## src/rtl/truth_table_sequencer_pkg.sv

```systemverilog
`default_nettype none
// ============================================================================
//  Module      : truth_table_sequencer_pkg
//  Description : Shared types and constants for the truth-table sequencer.
//                Provides the sequencer state encoding, the default input
//                count and derived vector count, and the settle-counter width.
//  Revision    : 1.0 - initial release
// ============================================================================
package truth_table_sequencer_pkg;

    typedef enum logic [1:0] {
        S_IDLE   = 2'd0,
        S_DRIVE  = 2'd1,
        S_FINISH = 2'd2
    } state_e;

    localparam int N_IN_DEF = 4;
    localparam int N_VEC    = 1 << N_IN_DEF;

    // Settle counter holds SETTLE-1, and SETTLE is at most 255.
    localparam int CNT_W    = 8;

    // Number of input combinations for an n-input block.
    function automatic int n_vec(input int n);
        return 1 << n;
    endfunction

endpackage
`default_nettype wire

```

## src/rtl/truth_table_sequencer_tt_compare.sv

```systemverilog
`default_nettype none
// ============================================================================
//  Module      : tt_compare
//  Description : Combinational comparison of a captured truth table against
//                a golden word: mismatch count and lowest mismatching index.
//  Ports       : table_i      captured truth table
//                expected_i   golden truth table
//                pass_o       1 when the tables are identical
//                err_count_o  number of mismatching bits
//                fail_idx_o   lowest mismatching index, 0 when none
//  Revision    : 1.0 - initial release
// ============================================================================
module tt_compare #(
    parameter int N_IN = 4
) (
    input  logic [(1<<N_IN)-1:0] table_i,
    input  logic [(1<<N_IN)-1:0] expected_i,
    output logic                 pass_o,
    output logic [N_IN:0]        err_count_o,
    output logic [N_IN-1:0]      fail_idx_o
);

    localparam int NV = 1 << N_IN;

    logic [NV-1:0] w_diff;

    assign w_diff = table_i ^ expected_i;
    assign pass_o = ~|w_diff;

    // Scan from the top down so the last hit written is the lowest index.
    always_comb begin
        err_count_o = '0;
        fail_idx_o  = '0;
        for (int i = NV - 1; i >= 0; i--) begin
            if (w_diff[i]) begin
                err_count_o = err_count_o + (N_IN+1)'(1);
                fail_idx_o  = N_IN'(i);
            end
        end
    end

endmodule
`default_nettype wire

```

## src/rtl/truth_table_sequencer.sv

```systemverilog
`default_nettype none
// ============================================================================
//  Module      : truth_table_sequencer
//  Description : Exhaustive-stimulus controller for a small combinational
//                block. Walks VEC through every input combination, holds each
//                for SETTLE cycles, captures G into a truth table and compares
//                it against a golden word at the end of the run.
//  Ports       : clk_i        rising-edge clock
//                rst_ni       asynchronous active-low reset
//                start_i      begin a run (honoured only in IDLE)
//                abort_i      cancel a run in progress, no DONE
//                expected_i   golden truth table, sampled in the DONE cycle
//                g_i          output of the block under test
//                vec_o        drive to block inputs {A,B,C,D}
//                busy_o       run in progress (through the DONE cycle)
//                done_o       one-cycle end-of-run pulse
//                table_o      captured truth table
//                pass_o       table_o == expected_i
//                err_count_o  number of mismatching bits
//                fail_idx_o   lowest mismatching index, 0 on pass
//  Revision    : 1.0 - initial release
// ============================================================================
module truth_table_sequencer
    import truth_table_sequencer_pkg::*;
#(
    parameter int N_IN   = N_IN_DEF,
    parameter int SETTLE = 2
) (
    input  logic                 clk_i,
    input  logic                 rst_ni,
    input  logic                 start_i,
    input  logic                 abort_i,
    input  logic [(1<<N_IN)-1:0] expected_i,
    input  logic                 g_i,
    output logic [N_IN-1:0]      vec_o,
    output logic                 busy_o,
    output logic                 done_o,
    output logic [(1<<N_IN)-1:0] table_o,
    output logic                 pass_o,
    output logic [N_IN:0]        err_count_o,
    output logic [N_IN-1:0]      fail_idx_o
);

    localparam int                NV       = (N_IN == N_IN_DEF) ? N_VEC : n_vec(N_IN);
    localparam logic [CNT_W-1:0]  C_RELOAD = CNT_W'(SETTLE - 1);
    localparam logic [N_IN-1:0]   C_LAST   = N_IN'(NV - 1);

    state_e           state_q;
    logic [CNT_W-1:0] cnt_q;
    logic [N_IN-1:0]  vec_q;
    logic             busy_q;
    logic             done_q;
    logic [NV-1:0]    table_q;
    logic             pass_q;
    logic [N_IN:0]    err_q;
    logic [N_IN-1:0]  fidx_q;

    logic             w_pass;
    logic [N_IN:0]    w_err;
    logic [N_IN-1:0]  w_fidx;

    tt_compare #(
        .N_IN (N_IN)
    ) u_cmp (
        .table_i     (table_q),
        .expected_i  (expected_i),
        .pass_o      (w_pass),
        .err_count_o (w_err),
        .fail_idx_o  (w_fidx)
    );

    always_ff @(posedge clk_i or negedge rst_ni) begin
        if (!rst_ni) begin
            state_q <= S_IDLE;
            cnt_q   <= '0;
            vec_q   <= '0;
            busy_q  <= 1'b0;
            done_q  <= 1'b0;
            table_q <= '0;
            pass_q  <= 1'b0;
            err_q   <= '0;
            fidx_q  <= '0;
        end else begin
            done_q <= 1'b0;
            if (abort_i && (state_q != S_IDLE)) begin
                // Partial table is kept for inspection after an abort.
                state_q <= S_IDLE;
                vec_q   <= '0;
                busy_q  <= 1'b0;
            end else begin
                case (state_q)
                    S_IDLE: begin
                        vec_q <= '0;
                        if (start_i && !abort_i) begin
                            state_q <= S_DRIVE;
                            cnt_q   <= C_RELOAD;
                            busy_q  <= 1'b1;
                            table_q <= '0;
                            pass_q  <= 1'b0;
                            err_q   <= '0;
                            fidx_q  <= '0;
                        end
                    end
                    S_DRIVE: begin
                        if (cnt_q == '0) begin
                            table_q[vec_q] <= g_i;
                            if (vec_q == C_LAST) begin
                                state_q <= S_FINISH;
                                vec_q   <= '0;
                                done_q  <= 1'b1;
                            end else begin
                                vec_q <= vec_q + N_IN'(1);
                                cnt_q <= C_RELOAD;
                            end
                        end else begin
                            cnt_q <= cnt_q - CNT_W'(1);
                        end
                    end
                    S_FINISH: begin
                        // table_q now includes the final sample.
                        pass_q  <= w_pass;
                        err_q   <= w_err;
                        fidx_q  <= w_fidx;
                        state_q <= S_IDLE;
                        busy_q  <= 1'b0;
                    end
                    default: begin
                        state_q <= S_IDLE;
                        busy_q  <= 1'b0;
                        vec_q   <= '0;
                    end
                endcase
            end
        end
    end

    assign vec_o       = vec_q;
    assign busy_o      = busy_q;
    assign done_o      = done_q;
    assign table_o     = table_q;
    assign pass_o      = pass_q;
    assign err_count_o = err_q;
    assign fail_idx_o  = fidx_q;

endmodule
`default_nettype wire

```

## config.mk

```make
export PLATFORM = ihp-sg13g2
export DESIGN_NAME = truth_table_sequencer
export DESIGN_NICKNAME = d
export VERILOG_FILES = /design/src/rtl/truth_table_sequencer_pkg.sv /design/src/rtl/truth_table_sequencer_tt_compare.sv /design/src/rtl/truth_table_sequencer.sv
export SDC_FILE = /design/constraint.sdc
export NUM_CORES = 1
export LEC_CHECK = 0
export ABC_AREA = 1
export BUFFER_PORTS_ARGS = -buffer_cell sg13g2_buf_4
export CORE_ASPECT_RATIO = 0.9
export CORE_MARGIN = 22
export CORE_UTILIZATION = 40
export DETAILED_ROUTE_END_ITERATION = 12
export PLACE_DENSITY = 0.59
export SYNTH_ARGS = -nofsm -noshare
export SYNTH_HDL_FRONTEND = slang
export SYNTH_SLANG_ARGS = --single-unit
```

## constraint.sdc

```tcl
create_clock -name clk_i -period 4.2 [get_ports clk_i]
set_clock_uncertainty 0.15 [all_clocks]
set_input_delay 0.84 -clock clk_i [delete_from_list [all_inputs] [get_ports clk_i]]
set_output_delay 0.84 -clock clk_i [all_outputs]
set_load 0.03 [all_outputs]
```

==> impl_metrics.tcl, run 1 <==
set metrics [dict create \
    cts_root_buf "buf_4" \
    outcome "completed" \
    cts_buffers 9 \
    rsz0062_at_grt "false" \
    finalSetupTns_ns 0 \
    setup.worst_path.start "expected_i[13]" \
    drive_above_1_share_pct 15.6 \
    cp_common_cell "nand3_1" \
    slew_viol_final 0 \
    insertion_delay_ns 0.22 \
    p_total_mw 1.07 \
    path_max_fanout 6 \
    rows 29 \
    crit_path_start_kind "primary input" \
    holdCritStartpoint "cnt_q[7]$_DFFE_PN0P_" \
    fin_crit_ns 3.59 \
    grt_pass1_vias 3231 \
    core_um2 13800 \
    finalSetupViolCount 0 \
    die_h_um 158 \
    syn_nets 503 \
    vias 3113 \
    synthTopCellsByArea "dfrbpq_1, nand2_1, o21ai_1" \
    wire_per_inst_um 21.6 \
    crit_end "err_count_o[4]$_DFFE_PN0P_" \
    syn_to_final_growth_pct 15.8 \
    drt-initial-drc-count 127 \
    synth_seq_cells 42 \
    taps 0 \
    critPathMaxStageDelay_ns 0.23 \
    peakVddDrop_v 0.00144 \
    synth_area_per_cell_um2 11.9 \
    vias_per_cell 5.64 \
    dp_hpwl_mm 10.0 \
    wl_metal4_um 168 \
    ys_warn_count 1 \
    yosys.area.top_type "dfrbpq_1" \
    htree_num_levels 3 \
    synth_top_area_share_pct 35.8 \
    ctsResizeCount 0 \
    cts.sinks 42 \
    synth_cells 482 \
    grt_max_degree 9 \
    gp_congestion 0.477 \
    multiInputGateArea_um2 3230 \
    fillers 897 \
    fp.dieW_um 170 \
    postCtsSetupBuffers 0 \
    r2r_slack_ns 1.03 \
    grt_usage_pct 6.33 \
    seq_area_frac_synth_pct 35.8 \
    fanout_violations 0 \
    rr_worst_depth 26 \
    cp_slowest_cell "xnor2_1" \
    worst_ep_required_time_ns 4.14 \
    final_cell_mix "nand2_1, inv_1, buf_4, nor2_1, o21ai_1" \
    metal3WireLength_mm 5.05 \
    hold_buffers 0 \
    crit_arrival_ns 3.53 \
    dieArea_um2 26900 \
    ant_nets 0 \
    power-per-cell-area_nw_per_um2 160 \
    synth_area_um2 5750 \
    tightestPinTransition_ns 0.292 \
    initial_core_util_pct 41.5 \
    ff_latch_area_um2 2060 \
    firstDrtPassIters 4 \
    cap_viol_max_count 0 \
    postRouteWirelength_mm 11.9 \
    p_leak_nw 472 \
    grt_pass1_wl_mm 19.6 \
    worstSetupEndpointType "flop" \
    slew_headroom_pct 88.4 \
    io-pin-count 53 \
    cts_buffer_depth 2 \
    antenna_found_initial 0 \
    path_class "primary input to flop" \
    gr-total-overflow 0 \
    cts_tree "done" \
    hold_viol 0 \
    antenna_cells 0 \
    reg2reg_from "table_o[15]$_DFFE_PN0P_" \
    hold_class "flop to flop" \
    r2r_end "err_count_o[4]$_DFFE_PN0P_" \
    path_clk_slew_ns 0.05 \
    final_common_cell "nand2_1" \
    wl_metal2_mm 6.72 \
    synth_cell_type_count 24 \
    fin_nets 569 \
    max_freq_mhz 279 \
    finalCritPeriodShare_pct 85.4 \
    io_buffers 52 \
    drc 0 \
]
-- registers in the layout, summed over array words and instances, names as in the netlist --
register     count
done_o           1
table_o         16
pass_o           1
fail_idx_o       4
cnt_q            8
busy_o           1
err_count_o      5
state_q          2
vec_o            4
-- area by class of cell --
type	instances	share of cell area, %
repair buffers	63	12.5
clock inverters	6	0.491
inverters	66	5.51
clock buffers	9	1.96
flip-flops and latches	42	30.9
multi-input cells	366	48.6
-- synthesized netlist by cell type --
cell and count:
a21o_1 4, a21oi_1 17, a221oi_1 2, a22oi_1 1, and3_1 1, buf_1 6, buf_8 2, dfrbpq_1 42
inv_1 62, inv_2 4, nand2_1 118, nand2_2 18, nand2b_1 2, nand3_1 50, nand3b_1 1, nand4_1 3
nor2_1 56, nor2_2 2, nor2b_1 2, nor2b_2 1, nor3_1 5, o21ai_1 56, xnor2_1 23, xor2_1 4
-- where the power goes --
group / switching [mW] / internal [mW]
registers: 0.0135 / 0.577
clock network: 0.0980 / 0.0832
logic: 0.190 / 0.104
-- stage by stage --
step	hold slack (ns)	std cells	setup WS (ns)	area [um^2]	utilization, %
floorplan	0.0990	482	0.937	5750	-
CTS	0.129	552	0.657	6650	48.1
global placement	0.108	537	0.567	6490	46.9
global route	0.145	552	0.234	6650	48.1
detailed placement	0.114	537	0.418	6490	46.9
finish	0.128	552	0.614	6650	48.1
-- worst min-delay path by stage --
stage	slack, ns	cells after the start	to
global route	0.15	2	cnt_q[7]$_DFFE_PN0P_
finish	0.13	2	cnt_q[7]$_DFFE_PN0P_
CTS	0.13	2	cnt_q[7]$_DFFE_PN0P_
floorplan	0.1	2	cnt_q[7]$_DFFE_PN0P_
detailed placement	0.11	2	cnt_q[7]$_DFFE_PN0P_
global placement	0.11	2	cnt_q[7]$_DFFE_PN0P_
-- kinds of logic after synthesis --
logic type	synth area share [%]
AOI/OAI and AO/OA	13.1
xor gates and xnor gates	6.82
buffers and inverters	7.96
DFF	35.8
and+or+nand+nor	36.3
-- routing by layer --
metal | track usage (%) | up-vias | share of wire (%)
Metal3 | 10.0 | 31 | 42
Metal2 | 16.0 | 1370 | 56
Metal5 | 0 | - | 0
Metal1 | - | 1712 | -
Metal4 | 0 | 0 | 1.4
-- worst max-delay path, delay by kind of cell --
| family | cells | cell delay, ns |
|---|---|---|
| xor+xnor | 2 | 0.35 |
| buf+inv | 2 | 0.14 |
| simple gates | 20 | 2.07 |
| compound gates | 1 | 0.11 |
No activity file was read; power rests on OpenSTA's default activity.
==> run 2, diff against run 1 <==
--- a/config.mk
+++ b/config.mk
@@ -7,10 +7,11 @@
 export LEC_CHECK = 0
 export ABC_AREA = 1
 export BUFFER_PORTS_ARGS = -buffer_cell sg13g2_buf_4
-export CORE_ASPECT_RATIO = 0.9
+export CORE_ASPECT_RATIO = 0.75
 export CORE_MARGIN = 22
 export CORE_UTILIZATION = 40
 export DETAILED_ROUTE_END_ITERATION = 12
+export MAX_ROUTING_LAYER = Metal4
 export PLACE_DENSITY = 0.59
 export SYNTH_ARGS = -nofsm -noshare
 export SYNTH_HDL_FRONTEND = slang
==> run 2 against run 1 <==
Register-to-register slack about the same. Via count about the same. Die area increased by 0.35%. Sequential power about the same. Non-clock buffer count increased by 1. Sequential share of layout area about the same. Design area increased by 0.11%. Global-route usage increased by 2.3 points. Count of clock-buffer cells in the layout unchanged. Combinational power about the same.
==> impl_metrics.tcl, run 2 (synthesized netlist as in run 1, its figures left out) <==
set metrics [dict create \
    cts_root_buf "buf_4" \
    ctsResizeCount 0 \
    finalCritPeriodShare_pct 86.3 \
    syn_to_final_growth_pct 15.9 \
    insertion_delay_ns 0.22 \
    outcome "completed" \
    postRouteWirelength_mm 12.0 \
    postCtsSetupBuffers 0 \
    tightestPinTransition_ns 0.320 \
    cts_buffer_depth 2 \
    largest_reg_flops 16 \
    wire_per_inst_um 21.6 \
    dp_hpwl_mm 10.1 \
    fin_crit_ns 3.62 \
    vias 3114 \
    slew_headroom_pct 87.2 \
    gp_congestion 0.605 \
    io-pin-count 53 \
    holdCritStartpoint "cnt_q[7]$_DFFE_PN0P_" \
    setup.worst_path.start "expected_i[13]" \
    grt_pass1_vias 3318 \
    drive_above_1_share_pct 15.6 \
    worst_ep_required_time_ns 4.16 \
    rows 27 \
    cts_buffers 9 \
    rsz0062_at_grt "false" \
    crit_path_start_kind "primary input" \
    worstSetupEndpointType "flop" \
    peakVddDrop_v 0.00224 \
    htree_num_levels 3 \
    grt_usage_pct 8.62 \
    dieArea_um2 27000 \
    fin_nets 570 \
    hold_buffers 0 \
    path_class "primary input to flop" \
    finalSetupViolCount 0 \
    instances_no_fill 553 \
    cap_viol_max_count 0 \
    finalSetupTns_ns 0 \
    crit_arrival_ns 3.58 \
    antenna_found_initial 0 \
    place_inst 538 \
    hold_viol 0 \
    path_max_fanout 6 \
    reg2reg_from "table_o[13]$_DFFE_PN0P_" \
    drc 0 \
    p_leak_nw 490 \
    firstDrtPassIters 4 \
    path_clk_slew_ns 0.05 \
    grt_pass1_wl_mm 19.6 \
    cts_tree "done" \
    grt_max_degree 9 \
    core_um2 14100 \
    drt-initial-drc-count 200 \
    fanout_violations 0 \
    whs_ns 0.139 \
    taps 0 \
    ant_nets 0 \
    slew_viol_final 0 \
    cts.sinks 42 \
    io_buffers 52 \
    antenna_cells 0 \
    multiInputGateArea_um2 3230 \
    fin_util_pct 47.2 \
    power-per-cell-area_nw_per_um2 160 \
    final_cell_mix "nand2_1, inv_1, buf_4, nor2_1, o21ai_1" \
    hold_class "flop to flop" \
    final_common_cell "nand2_1" \
    initial_core_util_pct 40.7 \
    ff_latch_area_um2 2060 \
    fp.dieW_um 182 \
    gr-total-overflow 0 \
    vias_per_cell 5.63 \
    fillers 895 \
    max_freq_mhz 276 \
    die_h_um 148 \
]
-- run 2: cell count changes in the layout (fill, tap and decap cells not counted) --
cell   previous run  this run
buf_1            11        12
-- run 2: metrics by stage --
| step | total power [mW] | setup WS, ns | cell area [um^2] |
|---|---|---|---|
| after floorplan | 0.815 | 0.937 | 5750 |
| after global placement | 0.884 | 0.513 | 6500 |
| after detailed placement | 0.893 | 0.348 | 6500 |
| after CTS | 1.07 | 0.599 | 6660 |
| after global routing | 1.13 | 0.215 | 6660 |
| final | 1.07 | 0.577 | 6660 |
-- run 2: report_power, final --
group	internal [mW]	switching (mW)	total, mW
Sequential	0.577	0.0135	0.590
Clock	0.0832	0.0973	0.181
Combinational	0.104	0.193	0.297
-- run 2: worst max-delay path, stage by stage --
cell	delay, ns
buf_4	0.06
xnor2_1	0.23
nand3_1	0.17
nand3_1	0.13
nand3_1	0.17
nand3_1	0.12
nand2_2	0.09
nand2_2	0.06
nand3_1	0.20
nand3_1	0.13
nand3_1	0.17
nand3_1	0.11
nand3_1	0.13
nand2_2	0.08
xnor2_1	0.13
nand3_1	0.19
inv_2	0.07
nand2_2	0.06
nand2_1	0.05
nand2_1	0.07
nand2_2	0.05
nand2_1	0.08
nand2_1	0.05
nand3_1	0.07
nand2_1	0.04
-- run 2: layer usage --
layer   up-vias  track usage [%]  wire [um]
Metal1     1705                -          -
Metal2     1377             15.7       6460
Metal4        0                0        146
Metal3       32             9.81       5360
Metal5        -                -          0
-- run 2: area by class of cell --
| class | count | share of cell area, % |
|---|---|---|
| flip-flops and latches | 42 | 30.9 |
| clock buffers | 9 | 1.96 |
| multi-input cells | 366 | 48.5 |
| repair buffers | 64 | 12.6 |
| clock inverters | 6 | 0.490 |
| inverters | 66 | 5.50 |
-- run 2: final timing paths --
kind                                               to  slack (ns)  cells after the start
max                        err_count_o[3]$_DFFE_PN0P_        0.58                     25
min                              cnt_q[7]$_DFFE_PN0P_        0.14                      2
max reg2reg                err_count_o[3]$_DFFE_PN0P_        1.02                     24
min reg2reg                      cnt_q[7]$_DFFE_PN0P_        0.14                      2
max in group asynchronous  err_count_o[1]$_DFFE_PN0P_        2.54                      4
min in group asynchronous            done_o$_DFF_PN0_        0.65                      1
==> run 3, diff against run 2 <==
--- a/config.mk
+++ b/config.mk
@@ -15,4 +15,5 @@
 export PLACE_DENSITY = 0.59
 export SYNTH_ARGS = -nofsm -noshare
 export SYNTH_HDL_FRONTEND = slang
+export SYNTH_HIERARCHICAL = 1
 export SYNTH_SLANG_ARGS = --single-unit
==> run 3 against run 2 <==
Maximum frequency shrank 0.48%. Die area grew 4.5%. Via count grew 7.9%. Utilization grew 0.052 points. Critical path depth is the same. Area after synthesis grew 6.2%. Power grew 42%. Global-route usage shrank 0.13 points. Combinational power grew 100%. Cell count grew 6.5%. Wire length grew 3.1%. Register-to-register slack gained 0.03 ns. Critical path type unchanged. Critical endpoint is now err_count_o[2]$_DFFE_PN0P_.
==> impl_metrics.tcl, run 3 <==
set metrics [dict create \
    drc 0 \
    slew_headroom_pct 89.2 \
    path_clk_slew_ns 0.03 \
    cap_viol_max_count 0 \
    crit_arrival_ns 3.53 \
    setup.worst_path.start "expected_i[13]" \
    fillers 982 \
    final_common_cell "nand2_1" \
    die_h_um 151 \
    syn_nets 531 \
    path_max_fanout 5 \
    grt_pass1_vias 3338 \
    outcome "completed" \
    gr-total-overflow 0 \
    whs_ns 0.148 \
    htree_num_levels 3 \
    drive_above_1_share_pct 14.8 \
    swShare_pct 35.5 \
    drt-initial-drc-count 129 \
    seqPwrFrac_pct 42.3 \
    antenna_found_initial 0 \
    hold_class "flop to flop" \
    io-pin-count 53 \
    multiInputGateArea_um2 3530 \
    rr_worst_depth 24 \
    tightestPinTransition_ns 0.270 \
    wire_per_inst_um 21.0 \
    vias_per_cell 5.70 \
    finalSetupViolCount 0 \
    fin_crit_ns 3.64 \
    synth_seq_cells 42 \
    gp_congestion 0.598 \
    seq_area_frac_synth_pct 33.7 \
    finalCritPeriodShare_pct 86.7 \
    firstDrtPassIters 4 \
    grt_max_degree 9 \
    synth_top_area_share_pct 33.7 \
    dpl_worst_slack_ns 0.439 \
    core_um2 15000 \
    peakVddDrop_v 0.00315 \
    ff_latch_area_um2 2060 \
    largest_reg_flops 16 \
    synth_cell_type_count 24 \
    hold_viol 0 \
    io_buffers 52 \
    p_int_mw 0.977 \
    slew_viol_final 0 \
    postCtsSetupBuffers 0 \
    synth_cells 510 \
    rsz0062_at_grt "false" \
    syn_to_final_growth_pct 16.5 \
    taps 0 \
    cts_buffers 9 \
    synth_common_cells "nand2_1, nand3_1, inv_1" \
    fanout_violations 0 \
    ant_nets 0 \
    synth_area_um2 6100 \
    grt_pass1_wl_mm 20.0 \
    worst_ep_required_time_ns 4.09 \
    combinationalPowerShare_pct 39.7 \
    crit_path_start_kind "primary input" \
    ys_warn_count 4 \
    worstSetupEndpointType "flop" \
    yosys.area.top_type "dfrbpq_1" \
    cts_buffer_depth 2 \
    insertion_delay_ns 0.17 \
    dp_hpwl_mm 10.3 \
    postRouteWirelength_mm 12.3 \
    antenna_cells 0 \
    synthTopCellsByArea "dfrbpq_1, nand2_1, nand3_1" \
    crit_end "err_count_o[2]$_DFFE_PN0P_" \
    layout_setup_ws_ns 0.560 \
    max_freq_mhz 275 \
    cts_root_buf "buf_8" \
    fp.dieW_um 187 \
    cts.sinks 42 \
    power.share.clock_pct 17.9 \
    finalSetupTns_ns 0 \
    power-per-cell-area_nw_per_um2 213 \
    final_cell_mix "nand2_1, nand3_1, inv_1, buf_4, nor2_1" \
    r2r_end "err_count_o[2]$_DFFE_PN0P_" \
    path_class "primary input to flop" \
    initial_core_util_pct 40.6 \
    dieArea_um2 28200 \
    ctsResizeCount 0 \
    synth.most_common_cell "nand2_1" \
    p_leak_nw 518 \
    fin_nets 606 \
    synth_area_per_cell_um2 12.0 \
    reg2reg_from "table_o[13]$_DFFE_PN0P_" \
    synth_ff_type "dfrbpq_1" \
    hold_buffers 0 \
    switchingPower_mw 0.537 \
    r2r_slack_ns 1.05 \
    cts_tree "done" \
    grt_usage_pct 8.49 \
    rows 28 \
    vias 3360 \
]
==> run 3: cell count changes in the layout (fill, tap and decap cells not counted), moves of 3 or more <==
cell	change
a21o_1	-3
buf_1	+14
buf_4	-9
buf_8	+9
inv_2	-3
nand2_1	+3
nand3_1	+30
nand4_1	+15
nor2_1	-7
nor2_2	+3
nor2b_1	+6
o21ai_1	-19
xor2_1	+3
==> run 3: logic make-up after synthesis <==
logic type,after synthesis,share of synthesized area (%)
compound gates,55,8.36
simple gates,307,42.1
buf+inv,75,8.47
flops,42,33.7
xor+xnor,31,7.37
==> run 3: worst min-delay path by stage <==
stage                               startpoint                          to  slack, ns  depth (start not counted)
global route        err_count_o[1]$_DFFE_PN0P_  err_count_o[1]$_DFFE_PN0P_       0.17                          2
CTS                       cnt_q[7]$_DFFE_PN0P_        cnt_q[7]$_DFFE_PN0P_       0.15                          2
detailed placement        cnt_q[7]$_DFFE_PN0P_        cnt_q[7]$_DFFE_PN0P_       0.15                          2
floorplan                 cnt_q[7]$_DFFE_PN0P_        cnt_q[7]$_DFFE_PN0P_       0.12                          2
finish              err_count_o[1]$_DFFE_PN0P_  err_count_o[1]$_DFFE_PN0P_       0.15                          2
global placement          cnt_q[7]$_DFFE_PN0P_        cnt_q[7]$_DFFE_PN0P_       0.13                          2
==> run 3: layout make-up <==
| type | instances | area share (%) |
|---|---|---|
| multi-input cells | 393 | 49.6 |
| clock buffers | 9 | 2.99 |
| inverters | 61 | 4.70 |
| clock inverters | 6 | 0.460 |
| flip-flops and latches | 42 | 29.0 |
| repair buffers | 78 | 13.3 |
==> run 3: per-stage QoR <==
stage	utilization (%)	area [um^2]	instances	power (mW)
6_report	47.3	7110	589	1.52
5_1_grt	47.3	7110	589	1.61
4_1_cts	47.3	7110	589	1.52
3_5_place_dp	45.6	6860	574	1.25
3_3_place_gp	45.6	6860	574	1.24
2_1_floorplan	-	6100	510	1.14
==> run 3: layer usage <==
metal / track usage (%) / wire (um) / vias up
Metal5: - / 0 / -
Metal4: 0 / 145 / 0
Metal3: 10.0 / 5650 / 34
Metal2: 15.0 / 6550 / 1472
Metal1: - / - / 1854
==> run 3: power by group through the flow <==
stage	clock, mW	combinational, mW	sequential, mW
after floorplan	0	0.481	0.656
after global placement	0	0.594	0.645
after detailed placement	0	0.601	0.648
after CTS	0.277	0.603	0.642
after global routing	0.290	0.679	0.646
final	0.272	0.602	0.641
==> run 3: critical path: stages <==
cell,delay [ns]
buf_4,0.06
xnor2_1,0.22
nand3_1,0.16
nand3_1,0.14
nand3_1,0.17
nand2_1,0.09
nand2_1,0.10
nand3_1,0.06
nand3_1,0.17
nand2_1,0.10
nand2_2,0.06
nand2_1,0.06
nand2_2,0.08
nand3_1,0.06
nand2_1,0.10
nand2_2,0.06
nand3_1,0.20
nand3_1,0.12
nand2_1,0.08
nand2_2,0.04
nand3_1,0.15
nor2_2,0.13
xor2_1,0.13
nand3_1,0.09
o21ai_1,0.05
